==> src/rtl/nf_arb_pkg.sv <==
// Shared definitions for the input arbiter: FSM encoding, arbitration
// policy codes and a constant ceiling-log2 helper.
package nf_arb_pkg;

    typedef enum logic {
        ST_IDLE = 1'b0,
        ST_XFER = 1'b1
    } arb_state_e;

    localparam int ARB_RR    = 0;
    localparam int ARB_FIXED = 1;

    // Ceiling log2, usable in parameter expressions.
    function automatic int log2(input int value);
        int result;
        result = 0;
        for (int i = 0; i < 31; i++) begin
            if ((32'sd1 << i) < value) begin
                result = i + 1;
            end else begin
                result = result;
            end
        end
        return result;
    endfunction

endpackage

==> src/rtl/input_arbiter_rr_if.sv <==
// Bundles the per-port input bus, the output bus and the status counters
// of the input arbiter; slave is the arbiter's view, master the driver's.
interface input_arbiter_rr_if
    import nf_arb_pkg::*;
#(
    parameter int DATA_WIDTH = 64,
    parameter int CTRL_WIDTH = DATA_WIDTH / 8,
    parameter int NUM_PORTS  = 4,
    parameter int PORT_W     = (log2(NUM_PORTS) > 1) ? log2(NUM_PORTS) : 1
);
    logic [NUM_PORTS*DATA_WIDTH-1:0] in_data;
    logic [NUM_PORTS*CTRL_WIDTH-1:0] in_ctrl;
    logic [NUM_PORTS-1:0]            in_wr;
    logic [NUM_PORTS-1:0]            in_rdy;
    logic [NUM_PORTS-1:0]            port_en;
    logic [DATA_WIDTH-1:0]           out_data;
    logic [CTRL_WIDTH-1:0]           out_ctrl;
    logic                            out_wr;
    logic                            out_rdy;
    logic [PORT_W-1:0]               cur_port;
    logic [31:0]                     pkt_count;
    logic [15:0]                     drop_count;

    modport slave (
        input  in_data, in_ctrl, in_wr, port_en, out_rdy,
        output in_rdy, out_data, out_ctrl, out_wr, cur_port, pkt_count, drop_count
    );

    modport master (
        output in_data, in_ctrl, in_wr, port_en, out_rdy,
        input  in_rdy, out_data, out_ctrl, out_wr, cur_port, pkt_count, drop_count
    );
endinterface

==> src/rtl/arb_in_fifo.sv <==
// Per-port show-ahead FIFO; a push on a full FIFO succeeds only when a pop
// frees an entry in the same cycle.
module arb_in_fifo #(
    parameter int WIDTH      = 72,
    parameter int DEPTH_BITS = 3
) (
    input  logic             clk,
    input  logic             reset,
    input  logic             wr_en_i,
    input  logic [WIDTH-1:0] din_i,
    input  logic             rd_en_i,
    output logic [WIDTH-1:0] dout_o,
    output logic             empty_o,
    output logic             full_o,
    output logic             nearly_full_o
);
    localparam int DEPTH = 1 << DEPTH_BITS;

    logic [WIDTH-1:0]      mem_q [DEPTH];
    logic [DEPTH_BITS-1:0] wr_ptr_q;
    logic [DEPTH_BITS-1:0] rd_ptr_q;
    logic [DEPTH_BITS:0]   count_q;
    logic                  push_s;
    logic                  pop_s;

    assign empty_o       = (count_q == {(DEPTH_BITS+1){1'b0}});
    assign full_o        = (count_q == (DEPTH_BITS+1)'(DEPTH));
    assign nearly_full_o = (count_q >= (DEPTH_BITS+1)'(DEPTH - 1));
    assign pop_s         = rd_en_i && !empty_o;
    assign push_s        = wr_en_i && (!full_o || pop_s);
    assign dout_o        = mem_q[rd_ptr_q];

    // Storage array; contents need no reset since the pointers define validity.
    always_ff @(posedge clk) begin
        if (push_s) begin
            mem_q[wr_ptr_q] <= din_i;
        end else begin
            mem_q[wr_ptr_q] <= mem_q[wr_ptr_q];
        end
    end

    // Pointer and occupancy tracking.
    always_ff @(posedge clk) begin
        if (reset) begin
            wr_ptr_q <= {DEPTH_BITS{1'b0}};
            rd_ptr_q <= {DEPTH_BITS{1'b0}};
            count_q  <= {(DEPTH_BITS+1){1'b0}};
        end else begin
            if (push_s) wr_ptr_q <= wr_ptr_q + DEPTH_BITS'(1);
            if (pop_s)  rd_ptr_q <= rd_ptr_q + DEPTH_BITS'(1);
            case ({push_s, pop_s})
                2'b10:   count_q <= count_q + (DEPTH_BITS+1)'(1);
                2'b01:   count_q <= count_q - (DEPTH_BITS+1)'(1);
                default: count_q <= count_q;
            endcase
        end
    end
endmodule

==> src/rtl/input_arbiter_rr.sv <==
// Packet-granular input arbiter: buffers each input port in its own FIFO and
// forwards whole packets, one port at a time, onto a single output bus.
module input_arbiter_rr
    import nf_arb_pkg::*;
#(
    parameter int DATA_WIDTH      = 64,
    parameter int CTRL_WIDTH      = DATA_WIDTH / 8,
    parameter int NUM_PORTS       = 4,
    parameter int FIFO_DEPTH_BITS = 3,
    parameter int ARB_MODE        = ARB_RR
) (
    input  logic              clk,
    input  logic              reset,
    input_arbiter_rr_if.slave bus
);
    localparam int PORT_W = (log2(NUM_PORTS) > 1) ? log2(NUM_PORTS) : 1;
    localparam int WORD_W = CTRL_WIDTH + DATA_WIDTH;

    arb_state_e            state_q;
    logic [PORT_W-1:0]     cur_port_q;
    logic                  in_payload_q;
    logic                  out_wr_q;
    logic [DATA_WIDTH-1:0] out_data_q;
    logic [CTRL_WIDTH-1:0] out_ctrl_q;
    logic [31:0]           pkt_count_q;
    logic [15:0]           drop_count_q;
    logic [15:0]           drop_count_d;

    logic [NUM_PORTS-1:0]  empty_s, full_s, nearly_full_s, rd_en_s, drop_s, eligible_s;
    logic [WORD_W-1:0]     fifo_dout_s [NUM_PORTS];
    logic [WORD_W-1:0]     head_s;
    logic [CTRL_WIDTH-1:0] head_ctrl_s;
    logic                  pop_s;
    logic                  grant_valid_s;
    logic [PORT_W-1:0]     grant_idx_s;
    logic [4:0]            drop_num_s;

    for (genvar g = 0; g < NUM_PORTS; g++) begin : g_port
        arb_in_fifo #(
            .WIDTH      (WORD_W),
            .DEPTH_BITS (FIFO_DEPTH_BITS)
        ) u_fifo (
            .clk           (clk),
            .reset         (reset),
            .wr_en_i       (bus.in_wr[g]),
            .din_i         ({bus.in_ctrl[g*CTRL_WIDTH +: CTRL_WIDTH],
                             bus.in_data[g*DATA_WIDTH +: DATA_WIDTH]}),
            .rd_en_i       (rd_en_s[g]),
            .dout_o        (fifo_dout_s[g]),
            .empty_o       (empty_s[g]),
            .full_o        (full_s[g]),
            .nearly_full_o (nearly_full_s[g])
        );
        assign rd_en_s[g] = pop_s && (cur_port_q == PORT_W'(g));
        assign drop_s[g]  = bus.in_wr[g] && full_s[g] && !rd_en_s[g];
    end

    assign eligible_s  = bus.port_en & ~empty_s;
    assign head_s      = fifo_dout_s[cur_port_q];
    assign head_ctrl_s = head_s[WORD_W-1 -: CTRL_WIDTH];
    assign pop_s       = (state_q == ST_XFER) && bus.out_rdy && !empty_s[cur_port_q];

    // Grant selection; loops run far-to-near so the preferred port is written last.
    always_comb begin
        grant_valid_s = 1'b0;
        grant_idx_s   = cur_port_q;
        if (ARB_MODE == ARB_FIXED) begin
            for (int i = NUM_PORTS - 1; i >= 0; i--) begin
                if (eligible_s[i]) begin
                    grant_valid_s = 1'b1;
                    grant_idx_s   = PORT_W'(i);
                end else begin
                    grant_valid_s = grant_valid_s;
                end
            end
        end else begin
            for (int k = NUM_PORTS; k >= 1; k--) begin
                if (eligible_s[PORT_W'((int'(cur_port_q) + k) % NUM_PORTS)]) begin
                    grant_valid_s = 1'b1;
                    grant_idx_s   = PORT_W'((int'(cur_port_q) + k) % NUM_PORTS);
                end else begin
                    grant_valid_s = grant_valid_s;
                end
            end
        end
    end

    // Several ports can drop in one cycle; the counter saturates.
    always_comb begin
        drop_num_s = 5'd0;
        for (int i = 0; i < NUM_PORTS; i++) begin
            drop_num_s = drop_num_s + {4'd0, drop_s[i]};
        end
        if (({1'b0, drop_count_q} + {12'd0, drop_num_s}) > 17'h0FFFF) begin
            drop_count_d = 16'hFFFF;
        end else begin
            drop_count_d = drop_count_q + {11'd0, drop_num_s};
        end
    end

    // Arbiter FSM with registered output bus and counters.
    always_ff @(posedge clk) begin
        if (reset) begin
            state_q      <= ST_IDLE;
            cur_port_q   <= PORT_W'(NUM_PORTS - 1);
            in_payload_q <= 1'b0;
            out_wr_q     <= 1'b0;
            out_data_q   <= {DATA_WIDTH{1'b0}};
            out_ctrl_q   <= {CTRL_WIDTH{1'b0}};
            pkt_count_q  <= 32'd0;
            drop_count_q <= 16'd0;
        end else begin
            drop_count_q <= drop_count_d;
            out_wr_q     <= pop_s;
            if (pop_s) begin
                out_data_q <= head_s[DATA_WIDTH-1:0];
                out_ctrl_q <= head_ctrl_s;
            end
            case (state_q)
                ST_IDLE: begin
                    if (grant_valid_s) begin
                        cur_port_q <= grant_idx_s;
                        state_q    <= ST_XFER;
                    end
                end
                ST_XFER: begin
                    if (pop_s) begin
                        if (head_ctrl_s == {CTRL_WIDTH{1'b0}}) begin
                            in_payload_q <= 1'b1;
                        end else if (in_payload_q) begin
                            in_payload_q <= 1'b0;
                            pkt_count_q  <= pkt_count_q + 32'd1;
                            state_q      <= ST_IDLE;
                        end
                    end
                end
                default: state_q <= ST_IDLE;
            endcase
        end
    end

    assign bus.in_rdy     = ~nearly_full_s;
    assign bus.out_wr     = out_wr_q;
    assign bus.out_data   = out_data_q;
    assign bus.out_ctrl   = out_ctrl_q;
    assign bus.cur_port   = cur_port_q;
    assign bus.pkt_count  = pkt_count_q;
    assign bus.drop_count = drop_count_q;
endmodule

==> src/flat_wrapper.sv <==
// flat-port wrapper written by rule: the top's interface ports become plain ports
module input_arbiter_rr_flat import nf_arb_pkg::*;
#(
    parameter int DATA_WIDTH      = 64,
    parameter int CTRL_WIDTH      = DATA_WIDTH / 8,
    parameter int NUM_PORTS       = 4,
    parameter int FIFO_DEPTH_BITS = 3,
    parameter int ARB_MODE        = ARB_RR
)
  (clk, reset, bus_in_data, bus_in_ctrl, bus_in_wr, bus_port_en, bus_out_rdy, bus_in_rdy, bus_out_data, bus_out_ctrl, bus_out_wr, bus_cur_port, bus_pkt_count, bus_drop_count);
  input_arbiter_rr_if #(.DATA_WIDTH(DATA_WIDTH), .CTRL_WIDTH(CTRL_WIDTH), .NUM_PORTS(NUM_PORTS)) bus_i ();
  input  logic clk;
  input  logic reset;
  input wire logic [$bits(bus_i.in_data)-1:0] bus_in_data;
  input wire logic [$bits(bus_i.in_ctrl)-1:0] bus_in_ctrl;
  input wire logic [$bits(bus_i.in_wr)-1:0] bus_in_wr;
  input wire logic [$bits(bus_i.port_en)-1:0] bus_port_en;
  input wire logic [$bits(bus_i.out_rdy)-1:0] bus_out_rdy;
  output wire logic [$bits(bus_i.in_rdy)-1:0] bus_in_rdy;
  output wire logic [$bits(bus_i.out_data)-1:0] bus_out_data;
  output wire logic [$bits(bus_i.out_ctrl)-1:0] bus_out_ctrl;
  output wire logic [$bits(bus_i.out_wr)-1:0] bus_out_wr;
  output wire logic [$bits(bus_i.cur_port)-1:0] bus_cur_port;
  output wire logic [$bits(bus_i.pkt_count)-1:0] bus_pkt_count;
  output wire logic [$bits(bus_i.drop_count)-1:0] bus_drop_count;
  assign bus_i.in_data = bus_in_data;
  assign bus_i.in_ctrl = bus_in_ctrl;
  assign bus_i.in_wr = bus_in_wr;
  assign bus_i.port_en = bus_port_en;
  assign bus_i.out_rdy = bus_out_rdy;
  assign bus_in_rdy = bus_i.in_rdy;
  assign bus_out_data = bus_i.out_data;
  assign bus_out_ctrl = bus_i.out_ctrl;
  assign bus_out_wr = bus_i.out_wr;
  assign bus_cur_port = bus_i.cur_port;
  assign bus_pkt_count = bus_i.pkt_count;
  assign bus_drop_count = bus_i.drop_count;
  input_arbiter_rr #(.DATA_WIDTH(DATA_WIDTH), .CTRL_WIDTH(CTRL_WIDTH), .NUM_PORTS(NUM_PORTS), .FIFO_DEPTH_BITS(FIFO_DEPTH_BITS), .ARB_MODE(ARB_MODE)) u_core (.clk(clk), .reset(reset), .bus(bus_i));
endmodule
==> config.mk <==
export PLATFORM = asap7
export DESIGN_NAME = input_arbiter_rr_flat
export DESIGN_NICKNAME = d
export VERILOG_FILES = /design/src/rtl/nf_arb_pkg.sv /design/src/rtl/input_arbiter_rr_if.sv /design/src/rtl/arb_in_fifo.sv /design/src/rtl/input_arbiter_rr.sv /design/src/flat_wrapper.sv
export SDC_FILE = /design/constraint.sdc
export NUM_CORES = 2
export LEC_CHECK = 0
export BUFFER_PORTS_ARGS = -buffer_cell BUFx2_ASAP7_75t_R
export CAP_MARGIN = 40
export CORE_MARGIN = 1
export CORE_UTILIZATION = 61
export CORNER = BC
export DETAILED_ROUTE_END_ITERATION = 12
export PLACE_DENSITY = 0.9
export SLEW_MARGIN = 10
export SYNTH_ARGS = -nofsm -noshare
export SYNTH_HDL_FRONTEND = slang
export SYNTH_SLANG_ARGS = --single-unit
==> constraint.sdc <==
# times in ps, capacitances in fF
create_clock -name clk -period 726 [get_ports clk]
set_clock_uncertainty 5 [all_clocks]
set_input_delay 36.3 -clock clk [delete_from_list [all_inputs] [get_ports clk]]
set_output_delay 36.3 -clock clk [all_outputs]
set_load 2 [all_outputs]
==> flow_summary.json <==
{
  "max_freq_mhz": 1800,
  "first_pass_iters": 5,
  "drtAntennaViolNets": 0,
  "grt_first_pass_wirelength_mm": 60.0,
  "multi_input_area_um2": 780,
  "ys_seq_area_share_pct": 44.3,
  "gp_congestion": 0.597,
  "vias": 122000,
  "start_util_pct": 61.3,
  "row_count": 191,
  "grt_pass1_vias": 107000,
  "rsz0062_at_grt": "false",
  "dpl-instance-area_um2": 1630,
  "dr.first_iter.drc_count": 3823,
  "status": "completed",
  "grt.overflow.total": 0,
  "synth_nets": 13300,
  "clock_path_buffers": 3,
  "path_max_fanout": 61,
  "die_y_um": 53.7,
  "io_buffers": 425,
  "synth-simple-area-share_pct": 23.6,
  "postCtsSetupBuffers": 0,
  "period_needed_ps": 555,
  "critPathRequiredTime_ps": 800,
  "crit_slowest_cell": "DFFHQNx1",
  "fillers": 11500,
  "drc": 0,
  "ir_drop_mv": 4.61,
  "hpwlAfterDp_mm": 25.7,
  "synthAdderAreaFrac_pct": 0.0581,
  "worstPathCellList": "NAND2x2, AO21x1, AND4x2, OR3x1, AOI21x1, AND2x2, AND3x4, BUFx6f, NOR2x1, AO21x1, BUFx2",
  "fin_setup_tns_ps": 0,
  "grt_max_degree": 117,
  "cts_root_buf": "BUFx16f",
  "dieArea_um2": 2890,
  "slew_violations": 0,
  "wire_per_inst_um": 2.70,
  "hold_viol": 0,
  "stdcell_area_um2": 1820,
  "critPathLaunchType": "flip-flop",
  "fp.coreArea_um2": 2670,
  "arrival_ps": 629,
  "via_per_inst": 8.10,
  "clkTransAtPathRegs_ps": 21,
  "synth_flop_cell": "DFFHQNx1",
  "clk_latency_ps": 93,
  "top_usage_layer": "M2",
  "synth.distinct_cells": 42,
  "drive_gt1_share_pct": 27.9,
  "cp-end-kind": "flip-flop",
  "slowest_delay_ps": 79,
  "place_inst": 13200,
  "wl_mm": 40.6,
  "pin_count": 426,
  "finalNetCount": 14600,
  "tightest_slew_ps": 316,
  "cts-resized-gates": 0,
  "finalSetupViolations": 0,
  "syn_inst": 13000,
  "grtUsageTotal_pct": 16.2,
  "cts_buffers": 117,
  "syn_area_um2": 1630,
  "synth_largest_area_cell": "DFFHQNx1",
  "ys_warn_count": 1,
  "ys_ff_latch": 2481,
  "cts_tree": "built",
  "grt_use_m2_pct": 36.0,
  "cpMostUsedCell": "AO21x1",
  "synth_comb_area_leader": "simple AND/OR/NAND/NOR gates",
  "critPathKind": "flip-flop to flip-flop",
  "final_common_cell": "DFFHQNx1",
  "slew_headroom_pct": 1.33,
  "synth_top_area_share_pct": 44.3,
  "synth_compound_area_share_pct": 23.6,
  "n_antenna_cell": 0,
  "power_w": 0.0181,
  "area_growth_pct": 11.4,
  "syn-mean-instance-area_um2": 0.125,
  "die_w_um": 53.7,
  "min_path_type": "input pin to flip-flop",
  "period_share_pct": 76.4,
  "cts.sinks": 2481,
  "synth_area_leaders": "DFFHQNx1 (44%), AO21x1 (13%), NOR2x1 (12%), OA211x2 (8.4%), NAND2x1 (6.1%)",
  "leakage_nw": 1160,
  "instances_no_fill": 15000,
  "synthArstFlopShare_pct": 0,
  "grt_util_m4_pct": 5.16,
  "regArea_um2": 724,
  "m3_usage_pct": 33.7,
  "power_density_nw_per_um2": 9950,
  "final_cell_mix": "DFFHQNx1 (2,469), AO21x1 (2,390), NOR2x1 (2,322)",
  "synth-xor-area-share_pct": 0.393,
  "cap_violations": 0,
  "htreeDepth": 3
}
-- synth_stat cells (all sizes together) (5+ instances only) --
cell type  instances
INV             1262
OR3              658
OA21              25
NAND3              7
XOR2               8
AND5               5
AO33             133
AND4              10
AOI221            18
NOR2            2325
AO22               9
NAND2           1131
XNOR2             32
AOI22             20
AND3              73
OR5                7
OR2               24
OA211           1174
OR4               17
DFFHQN          2481
OAI21             23
AND2             118
AOI21             32
AO21            2390
BUF             1024
-- layer usage --
layer | part of all wire (%) | vias to the layer above | wire length [um]
M3 | 49 | 10200 | 19900
M1 | - | 45800 | -
M5 | 4.1 | 8 | 1660
M2 | 30 | 64500 | 12300
M7 | 0 | - | 0
M4 | 16 | 1039 | 6640
M6 | 0.0049 | 0 | 2
-- what timing repair did --
action,4_1_cts,5_1_grt
endpoints found under the setup margin,0,0
hold endpoints to repair,2353,0
hold buffers,1634,0
-- final timing paths --
check,from,end,slack (ps),cells after the start
worst max-delay path,u_core.bus.cur_port[0]$_SDFFE_PP1P_,u_core.g_port[3].u_fifo.mem_q[3][35]$_DFFE_PP_,171,11
worst min-delay path,bus_in_data[15],u_core.g_port[0].u_fifo.mem_q[5][15]$_DFFE_PP_,11,6
worst max register to register,u_core.bus.cur_port[0]$_SDFFE_PP1P_,u_core.g_port[3].u_fifo.mem_q[3][35]$_DFFE_PP_,171,11
worst min register to register,u_core.bus.drop_count[15]$_SDFF_PP0_,u_core.bus.drop_count[15]$_SDFF_PP0_,37,1
-- report_power, final --
part / switching [W] / internal, W
logic: 0.00216 / 0.00294
clock network: 0.00186 / 0.00268
registers: 0.00104 / 0.00740
total: 0.00507 / 0.0130
-- critical path: cells and delay by family, from the launching register on --
kind / cells / cell delay, ps
simple gates: 6 / 222
buf+inv: 2 / 67
compound gates: 3 / 71
flops: 1 / 79
-- final cells by class --
class                           instances  share of cell area (%)
Inverter                             1262                    3.05
Sequential cell                      2481                    39.8
Timing Repair Buffer                 2221                    9.52
Clock buffer                          187                    3.54
Multi-Input combinational cell       8262                    42.9
Clock inverter                         31                   0.233
Tap cell                              575                   0.922
-- metrics by stage --
step | utilization [%] | hold slack, ps | worst slack [ps]
CTS | 68.1 | 0.108 | 191
detailed placement | 61.1 | 36.2 | 190
floorplan | - | 32.2 | 292
global route | 68.2 | 7.42 | 171
global placement | 60.8 | 35.7 | 194
finish | 68.2 | 11.3 | 171
-- registers in the layout (all words and copies together), names as in the netlist, named ones only --
signal,count
u_core.bus.cur_port,2
u_core.bus.pkt_count,32
u_core.g_port.u_fifo.wr_ptr_q,12
u_core.g_port.u_fifo.count_q,16
u_core.g_port.u_fifo.rd_ptr_q,12
u_core.bus.out_data,64
u_core.bus.drop_count,16
u_core.state_q,1
u_core.bus.out_wr,1
u_core.bus.out_ctrl,8
u_core.g_port.u_fifo.mem_q,2304
u_core.in_payload_q,1
-- cell families after synthesis --
logic type	count (synthesis)
AND/OR/NAND/NOR	4379
AO/OA/AOI/OAI	3838
flip-flops	2481
buffers and inverters	2286
XOR/XNOR	40
adder cells (fa/ha/maj)	5
Power figures use the tool's default switching activity.
